==> config.mk <==
export PLATFORM = asap7
export DESIGN_NAME = rx_packet_reader
export DESIGN_NICKNAME = d
export VERILOG_FILES = /design/src/rtl/rx_packet_reader.sv
export SDC_FILE = /design/constraint.sdc
export NUM_CORES = 1
export LEC_CHECK = 0
export BUFFER_PORTS_ARGS = -buffer_cell BUFx2_ASAP7_75t_R
export CORE_ASPECT_RATIO = 0.6
export CORE_UTILIZATION = 46
export CORNER = BC
export DETAILED_ROUTE_END_ITERATION = 6
export GPL_TIMING_DRIVEN = 0
export HOLD_SLACK_MARGIN = 8.0
export PLACE_DENSITY_LB_ADDON = 0.1
export RECOVER_POWER = 25
export SETUP_SLACK_MARGIN = 5.0
export SYNTH_ARGS = -nofsm -noshare
export SYNTH_HDL_FRONTEND = slang
export SYNTH_SLANG_ARGS = --single-unit
==> constraint.sdc <==
# times in ps, capacitances in fF
create_clock -name rd_clk -period 290 [get_ports rd_clk]
set_clock_uncertainty 10 [all_clocks]
set_input_delay 29 -clock rd_clk [delete_from_list [all_inputs] [get_ports rd_clk]]
set_output_delay 29 -clock rd_clk [all_outputs]
set_load 1 [all_outputs]
==> src/rtl/rx_packet_reader.sv <==
`default_nettype none
// ============================================================================
// Module      : rx_packet_reader
// Description : Read-side packet engine for the receive sample FIFO. Waits for
//               a synchronized packet-available flag and host readiness, reads
//               exactly one packet of words, forwards them with start/end
//               framing, flags data-tag words and keeps packet/tag statistics.
// Revision    : 1.0 - initial release
// ============================================================================
module rx_packet_reader #(
  parameter int          PKT_WORDS  = 256,
  parameter logic [15:0] TAG_WORD   = 16'h4000,
  parameter int          RD_LATENCY = 1,
  parameter int          HOLDOFF    = 4
) (
  input  logic        rd_clk,
  input  logic        rd_reset,
  input  logic        packet_rdy,
  input  logic [15:0] fifo_dout,
  input  logic        fx2_ready,
  input  logic        clear_status,
  output logic        rd_req,
  output logic [15:0] out_data,
  output logic        out_valid,
  output logic        pkt_start,
  output logic        pkt_end,
  output logic        tag_seen,
  output logic [15:0] tag_count,
  output logic [15:0] pkt_count,
  output logic        busy
);

  localparam int       c_WAIT_MAX = (HOLDOFF > RD_LATENCY) ? HOLDOFF : RD_LATENCY;
  localparam int       c_WAIT_W   = $clog2(c_WAIT_MAX + 1);
  localparam logic [8:0] c_LAST   = 9'(PKT_WORDS - 1);

  typedef enum logic [2:0] {
    S_IDLE  = 3'd0,
    S_ARM   = 3'd1,
    S_READ  = 3'd2,
    S_DRAIN = 3'd3,
    S_HOLD  = 3'd4
  } state_t;

  state_t                r_state;
  logic                  r_prdy_m;
  logic                  r_prdy_s;
  logic [8:0]            r_word_cnt;
  logic [8:0]            r_ret_cnt;
  logic [c_WAIT_W-1:0]   r_wait;
  logic [RD_LATENCY-1:0] r_vld_sr;
  logic                  w_vld_nxt;

  // Two-flop synchronizer for the write-domain packet-available flag
  always_ff @(posedge rd_clk or posedge rd_reset) begin
    if (rd_reset) begin
      r_prdy_m <= 1'b0;
      r_prdy_s <= 1'b0;
    end else begin
      r_prdy_m <= packet_rdy;
      r_prdy_s <= r_prdy_m;
    end
  end

  // Packet sequencer: grant, burst of read requests, drain, hold-off
  always_ff @(posedge rd_clk or posedge rd_reset) begin
    if (rd_reset) begin
      r_state    <= S_IDLE;
      r_word_cnt <= 9'd0;
      r_wait     <= '0;
      rd_req     <= 1'b0;
    end else begin
      case (r_state)
        S_IDLE: begin
          if (r_prdy_s && fx2_ready) r_state <= S_ARM;
        end
        S_ARM: begin
          r_word_cnt <= 9'd0;
          rd_req     <= 1'b1;
          r_state    <= S_READ;
        end
        S_READ: begin
          r_word_cnt <= r_word_cnt + 9'd1;
          if (r_word_cnt == c_LAST) begin
            rd_req  <= 1'b0;
            r_wait  <= '0;
            r_state <= S_DRAIN;
          end
        end
        S_DRAIN: begin
          if (r_wait == c_WAIT_W'(RD_LATENCY - 1)) begin
            r_wait  <= '0;
            r_state <= S_HOLD;
          end else begin
            r_wait <= r_wait + 1'b1;
          end
        end
        S_HOLD: begin
          if (r_wait == c_WAIT_W'(HOLDOFF - 1)) begin
            r_state <= S_IDLE;
          end else begin
            r_wait <= r_wait + 1'b1;
          end
        end
        default: begin
          rd_req  <= 1'b0;
          r_state <= S_IDLE;
        end
      endcase
    end
  end

  assign busy = (r_state != S_IDLE);

  // w_vld_nxt is the value out_valid takes at the coming edge; fifo_dout is
  // captured on that same edge so out_data lines up with out_valid.
  if (RD_LATENCY == 1) begin : g_lat_one
    assign w_vld_nxt = rd_req;
  end else begin : g_lat_multi
    assign w_vld_nxt = r_vld_sr[RD_LATENCY-2];
  end

  // Request delay line that mirrors the FIFO read latency
  always_ff @(posedge rd_clk or posedge rd_reset) begin
    if (rd_reset) begin
      r_vld_sr <= '0;
    end else begin
      r_vld_sr[0] <= rd_req;
      for (int i = 1; i < RD_LATENCY; i++) r_vld_sr[i] <= r_vld_sr[i-1];
    end
  end

  assign out_valid = r_vld_sr[RD_LATENCY-1];

  // Return-side capture, framing from the return word counter, tag detect
  always_ff @(posedge rd_clk or posedge rd_reset) begin
    if (rd_reset) begin
      out_data  <= 16'd0;
      pkt_start <= 1'b0;
      pkt_end   <= 1'b0;
      tag_seen  <= 1'b0;
      r_ret_cnt <= 9'd0;
    end else if (w_vld_nxt) begin
      out_data  <= fifo_dout;
      pkt_start <= (r_ret_cnt == 9'd0);
      pkt_end   <= (r_ret_cnt == c_LAST);
      tag_seen  <= (fifo_dout == TAG_WORD);
      r_ret_cnt <= (r_ret_cnt == c_LAST) ? 9'd0 : r_ret_cnt + 9'd1;
    end else begin
      pkt_start <= 1'b0;
      pkt_end   <= 1'b0;
      tag_seen  <= 1'b0;
    end
  end

  // Status counters; a clear request overrides any same-cycle increment
  always_ff @(posedge rd_clk or posedge rd_reset) begin
    if (rd_reset) begin
      tag_count <= 16'd0;
      pkt_count <= 16'd0;
    end else if (clear_status) begin
      tag_count <= 16'd0;
      pkt_count <= 16'd0;
    end else begin
      if (tag_seen && (tag_count != 16'hFFFF)) tag_count <= tag_count + 16'd1;
      if (pkt_end) pkt_count <= pkt_count + 16'd1;
    end
  end

endmodule
`default_nettype wire
==> results of run 1 <==
-- cells in the mapped netlist (2+ instances only) --
master	instances
DFFASRHQNx1	79
INVx1	76
AND2x2	31
AO21x1	26
OR3x1	24
AND3x1	23
OAI21x1	23
OR4x1	14
NAND2x1	12
OR2x2	11
BUFx2	9
OA211x2	9
NOR2x1	7
XNOR2x2	7
XOR2x2	7
OR5x1	5
AOI21x1	4
AND4x1	3
OA21x2	3
BUFx3	2
BUFx6f	2
-- per-stage QoR --
step	area (um^2)	hold WS (ps)
5_1_grt	72.8	10.2
3_3_place_gp	67.1	20.2
3_5_place_dp	67.5	20.3
2_1_floorplan	59.9	9.03
6_report	72.8	11.0
4_1_cts	73.0	9.20
-- flip-flops by register name (all words and copies together), names as in the netlist, 3 cells and up --
| signal | count |
|---|---|
| tag_count | 16 |
| pkt_count | 16 |
| out_data | 16 |
| r_state | 3 |
| r_wait | 3 |
| r_ret_cnt | 9 |
| r_word_cnt | 9 |
-- worst min-delay path by stage --
stage / from / endpoint / slack, ps / cells after the start
final: fx2_ready / r_state[2] / 11 / 6
after detailed placement: packet_rdy / r_prdy_m / 20 / 1
after floorplan: packet_rdy / r_prdy_m / 9 / 0
after global routing: fx2_ready / r_state[2] / 10 / 6
after CTS: fx2_ready / r_state[2] / 9 / 6
after global placement: packet_rdy / r_prdy_m / 20 / 1
-- critical path, stage by stage (launching register included) --
cell	delay [ps]
DFFASRHQNx1	52
OR5x1	35
BUFx3	19
OR4x1	29
BUFx6f	16
OR3x2	31
OAI21x1	11
AND3x2	21
-- per-layer routing --
metal | global-route usage [%] | up-vias | part of all wire, %
M3 | 14.0 | 237 | 44
M7 | 0 | - | 0
M1 | - | 1614 | -
M5 | 1.76 | 0 | 2.8
M2 | 19.1 | 2266 | 42
M4 | 3.62 | 43 | 11
M6 | 0 | 0 | 0
-- cell type report --
class | count | area (um^2) | share of cell area (%)
Sequential cell | 79 | 29.9 | 41.1
Clock buffer | 12 | 1.34 | 1.84
Multi-Input combinational cell | 218 | 22.1 | 30.3
Tie cell | 79 | 3.46 | 4.75
Timing Repair Buffer | 130 | 9.48 | 13.0
Clock inverter | 3 | 0.219 | 0.300
Tap cell | 62 | 1.81 | 2.48
Inverter | 76 | 3.32 | 4.57
Buffer | 13 | 1.12 | 1.54
-- kinds of logic after synthesis --
group / share of synthesized area (%)
flip-flops: 53.0
XOR/XNOR: 4.28
AND/OR/NAND/NOR: 21.9
other: 0.0774
buffers and inverters: 7.87
AO/OA/AOI/OAI: 12.9
-- power breakdown --
| group | switching [W] | leakage (nW) | internal [W] |
|---|---|---|---|
| combinational | 0.000266 | 25.1 | 0.000313 |
| clock | 0.000137 | 1.18 | 0.000115 |
| sequential | 0.0000589 | 8.36 | 0.000425 |
| total | 0.000462 | 34.7 | 0.000853 |
-- repair_timing --
action	CTS	global route
hold buffers	55	0
setup buffers	0	0
endpoints found under the hold margin	60	0
==> flow_summary.toml, run 1 <==
[status]
status = "finished clean"

[layout]
nNetsFinal = 627
mostFrequentLayoutCells = "140 x BUFx2, 79 x DFFASRHQNx1, 79 x TIEHIx1"
n_fill_cell = 686
final_core_util_pct = 61.0
final_cells = 672
final_common_cell = "BUFx2"
diodes = 0
drive_above_1_share_pct = 37.7
syn_to_final_growth_pct = 28.8

[detailed_routing]
routedLengthm2_um = 447
wl_m3_um = 466
dr.pass1.iters = 2
drc_errors = 0
viasPerCell = 6.19
drt-wirelength-per-cell_um = 1.58
vias = 4160
wl_um = 1060
antenna_violating_nets_post_route = 0
routed-wl-m4_um = 119
drt-initial-drc-count = 55

[placed_design]
dp_cells = 602
place_congestion = 0.547
port_buffers = 74
hpwlAfterDp_um = 766
place_ws_ps = 55.4

[synth]
synth.area.top_cells = "DFFASRHQNx1 53%, INVx1 5.9%, AND2x2 4.8%"
synthArstFlopShare_pct = 100
synth_cell_type_count = 31
synth_top_area_share_pct = 53.0
synth_area_um2 = 56.5
synthCells = 387
avgSynthCellArea_um2 = 0.146
synth_warnings = 1
yosys_most_used_dff = "DFFASRHQNx1"
synth_seq_area_share_pct = 53.0
yosysTopAreaCell = "DFFASRHQNx1"
ys_ff_latch = 79

[timing]
slew_headroom_pct = 21.3
post-route-min-period_ps = 238
rsz0062_at_grt = "no"
setup_tns_ps = 0
setup_viol = 0
setup_slack_ps = 52.1
hold_viol = 0
period_share_pct = 82.0
tightest_slew_ps = 252
max_freq_ghz = 4.20
slew_violations = 0

[critical_path]
reg2reg_from = "pkt_end"
end_kind = "register"
cp_max_fo = 7
worstPathArrival_ps = 262
reg2reg_slack_ps = 52
required_ps = 314
rr_worst_depth = 7
critical_path_class = "register to register"
r2r-end = "pkt_count[15]"
endpoint = "pkt_count[15]"
critPathLaunch = "pkt_end"
cp-start-kind = "register"

[power_and_ir_drop]
power_w = 0.00131
power.leakage_nw = 34.7
powerDensity_nw_per_um2 = 18100
peakVddDrop_mv = 5.17

[floorplanning]
io_pins = 75
die_w_um = 16.3
dieArea_um2 = 173
die_height_um = 10.6
core_um2 = 119
start_util_pct = 47.4
rows = 31

[job]
maxCapViolCount = 0

[clock_network]
cts_resized = 0
cts_max_path_buffers = 2
clock-sinks = 79
clk_pin_slew_ps = 17
cts_htree_levels = 3
cts_tree = "done"
numCtsBuffers = 9
clock_latency_ps = 47
cts-root-buf = "BUFx4"

[grt]
grt_max_degree = 42
overflow = 0
track_usage_pct = 7.79
grt_pass1_vias = 3854
grt_pass1_wl_um = 1760

[worst_hold_path]
hold_class = "input pin to register"
Power figures use the tool's default switching activity.
==> run 2, diff against run 1 <==
==> constraint.sdc (replaced) <==
# times in ps, capacitances in fF
create_clock -name rd_clk -period 244 [get_ports rd_clk]
set_clock_uncertainty 10 [all_clocks]
set_input_delay 24.4 -clock rd_clk [delete_from_list [all_inputs] [get_ports rd_clk]]
set_output_delay 24.4 -clock rd_clk [all_outputs]
set_load 1 [all_outputs]
==> flow_summary.toml, run 2 (synthesized netlist as in run 1, its figures left out) <==
[timing]
setup_viol = 0
max_freq_ghz = 4.28
slew_violations = 0
slew_headroom_pct = 21.9
hold_viol = 0
rsz0062_at_grt = "no"
setup_slack_ps = 10.4
tightest_slew_ps = 250
period_share_pct = 95.8
setup_tns_ps = 0
post-route-min-period_ps = 234

[layout]
reg.largest.list = "out_data (16), pkt_count (16), tag_count (16)"
syn_to_final_growth_pct = 29.9
drive_above_1_share_pct = 38.5
n_fill_cell = 681
diodes = 0
mostFrequentLayoutCells = "143 x BUFx2, 79 x DFFASRHQNx1, 79 x TIEHIx1"
final_core_util_pct = 61.5
nNetsFinal = 635
final_common_cell = "BUFx2"
design_area_um2 = 73.4

[clock_network]
cts-root-buf = "BUFx4"
cts_max_path_buffers = 2
clock-sinks = 79
clk_pin_slew_ps = 17
clock_latency_ps = 47
numCtsBuffers = 9
cts_htree_levels = 3
cts_tree = "done"

[floorplanning]
core_um2 = 119
start_util_pct = 47.4
dieArea_um2 = 173
die_w_um = 16.3
die_height_um = 10.6
io_pins = 75
rows = 31

[power_and_ir_drop]
power.leakage_nw = 35.6
power_w = 0.00156
peakVddDrop_mv = 6.14
powerDensity_nw_per_um2 = 21300

[critical_path]
cp_num_buf_inv = 2
worstPathArrival_ps = 258
end_kind = "register"
crit_path_max_incr_delay_ps = 51
slowest_stage = "DFFASRHQNx1"
cp_max_fo = 7
crit_family = "simple AND/OR/NAND/NOR gates"
cp-start-kind = "register"
critical_path_class = "register to register"
crit_chain = "OR5x1 > BUFx3 > OR4x1 > BUFx6f > OR3x2 > OAI21x1 > AND3x2"
required_ps = 268

[worst_hold_path]
hold_class = "input pin to register"

[placed_design]
place_ws_ps = 9.45
place_congestion = 0.547
hpwlAfterDp_um = 766
placed_area_um2 = 67.5
port_buffers = 74

[detailed_routing]
antenna_violating_nets_post_route = 0
dr.pass1.iters = 4
wl_um = 1070
dr.max_layer_used = "M5"
routed-wl-m4_um = 114
wl_m3_um = 474
drt-wirelength-per-cell_um = 1.57
routedLengthm2_um = 450
vias = 4152
viasPerCell = 6.11
drc_errors = 0
drt-initial-drc-count = 64

[job]
maxCapViolCount = 0

[grt]
grt_pass1_wl_um = 1770
grt_pass1_vias = 3888
track_usage_pct = 7.80
grt_max_degree = 42
overflow = 0

[status]
status = "finished clean"
==> run 2: cell types whose count changed in the layout (fill, tap and decap cells not counted) <==
cell   before  now
BUFx3       2    7
BUFx2     140  143
==> run 2: worst reg2reg max path, stage delays in order, from the launching register on <==
cell	delay, ps
DFFASRHQNx1	51
OR5x1	35
BUFx3	17
OR4x1	29
BUFx6f	17
OR3x2	31
OAI21x1	12
AND3x2	21
==> run 2: what timing repair did <==
action,in CTS,in global routing
endpoints found under the hold margin,62,1
setup buffers,0,5
setup endpoints to repair,0,1
gates resized for setup,0,0
hold buffers,57,1
==> run 2: cell type report <==
| class | instances | area (um^2) | share of cell area (%) |
|---|---|---|---|
| Clock inverter | 3 | 0.219 | 0.298 |
| Clock buffer | 12 | 1.34 | 1.83 |
| Buffer | 13 | 1.12 | 1.53 |
| Tap cell | 62 | 1.81 | 2.46 |
| Inverter | 76 | 3.32 | 4.53 |
| Timing Repair Buffer | 138 | 10.1 | 13.8 |
| Tie cell | 79 | 3.46 | 4.71 |
| Multi-Input combinational cell | 218 | 22.1 | 30.1 |
| Sequential cell | 79 | 29.9 | 40.8 |
==> run 2: worst paths after layout <==
check,to,from,slack (ps),cells past startpoint
setup / recovery,pkt_count[15],pkt_end,10,7
hold / removal,tag_seen,fifo_dout[3],10,5
setup reg to reg,pkt_count[15],pkt_end,10,7
hold reg to reg,r_prdy_s,r_prdy_m,21,1
max in group asynchronous,r_wait[2],rd_reset,53,4
min in group asynchronous,out_valid,rd_reset,43,3
==> run 2: metal layers <==
metal / track usage (%) / up-vias
M1: - / 1630
M2: 18.9 / 2265
M3: 14.2 / 214
M4: 3.60 / 43
M5: 1.76 / 0
M6: 0 / 0
M7: 0 / -
==> run 2: metrics by stage <==
step	std cells	hold slack, ps
global route	680	8.16
finish	680	9.92
floorplan	465	4.43
detailed placement	602	15.7
global placement	601	15.6
CTS	674	8.06
==> run 2: report_power, final <==
part	internal [W]	switching, W	total (W)
clock network	0.000136	0.000162	0.000298
logic	0.000373	0.000317	0.000690
registers	0.000505	0.0000700	0.000575
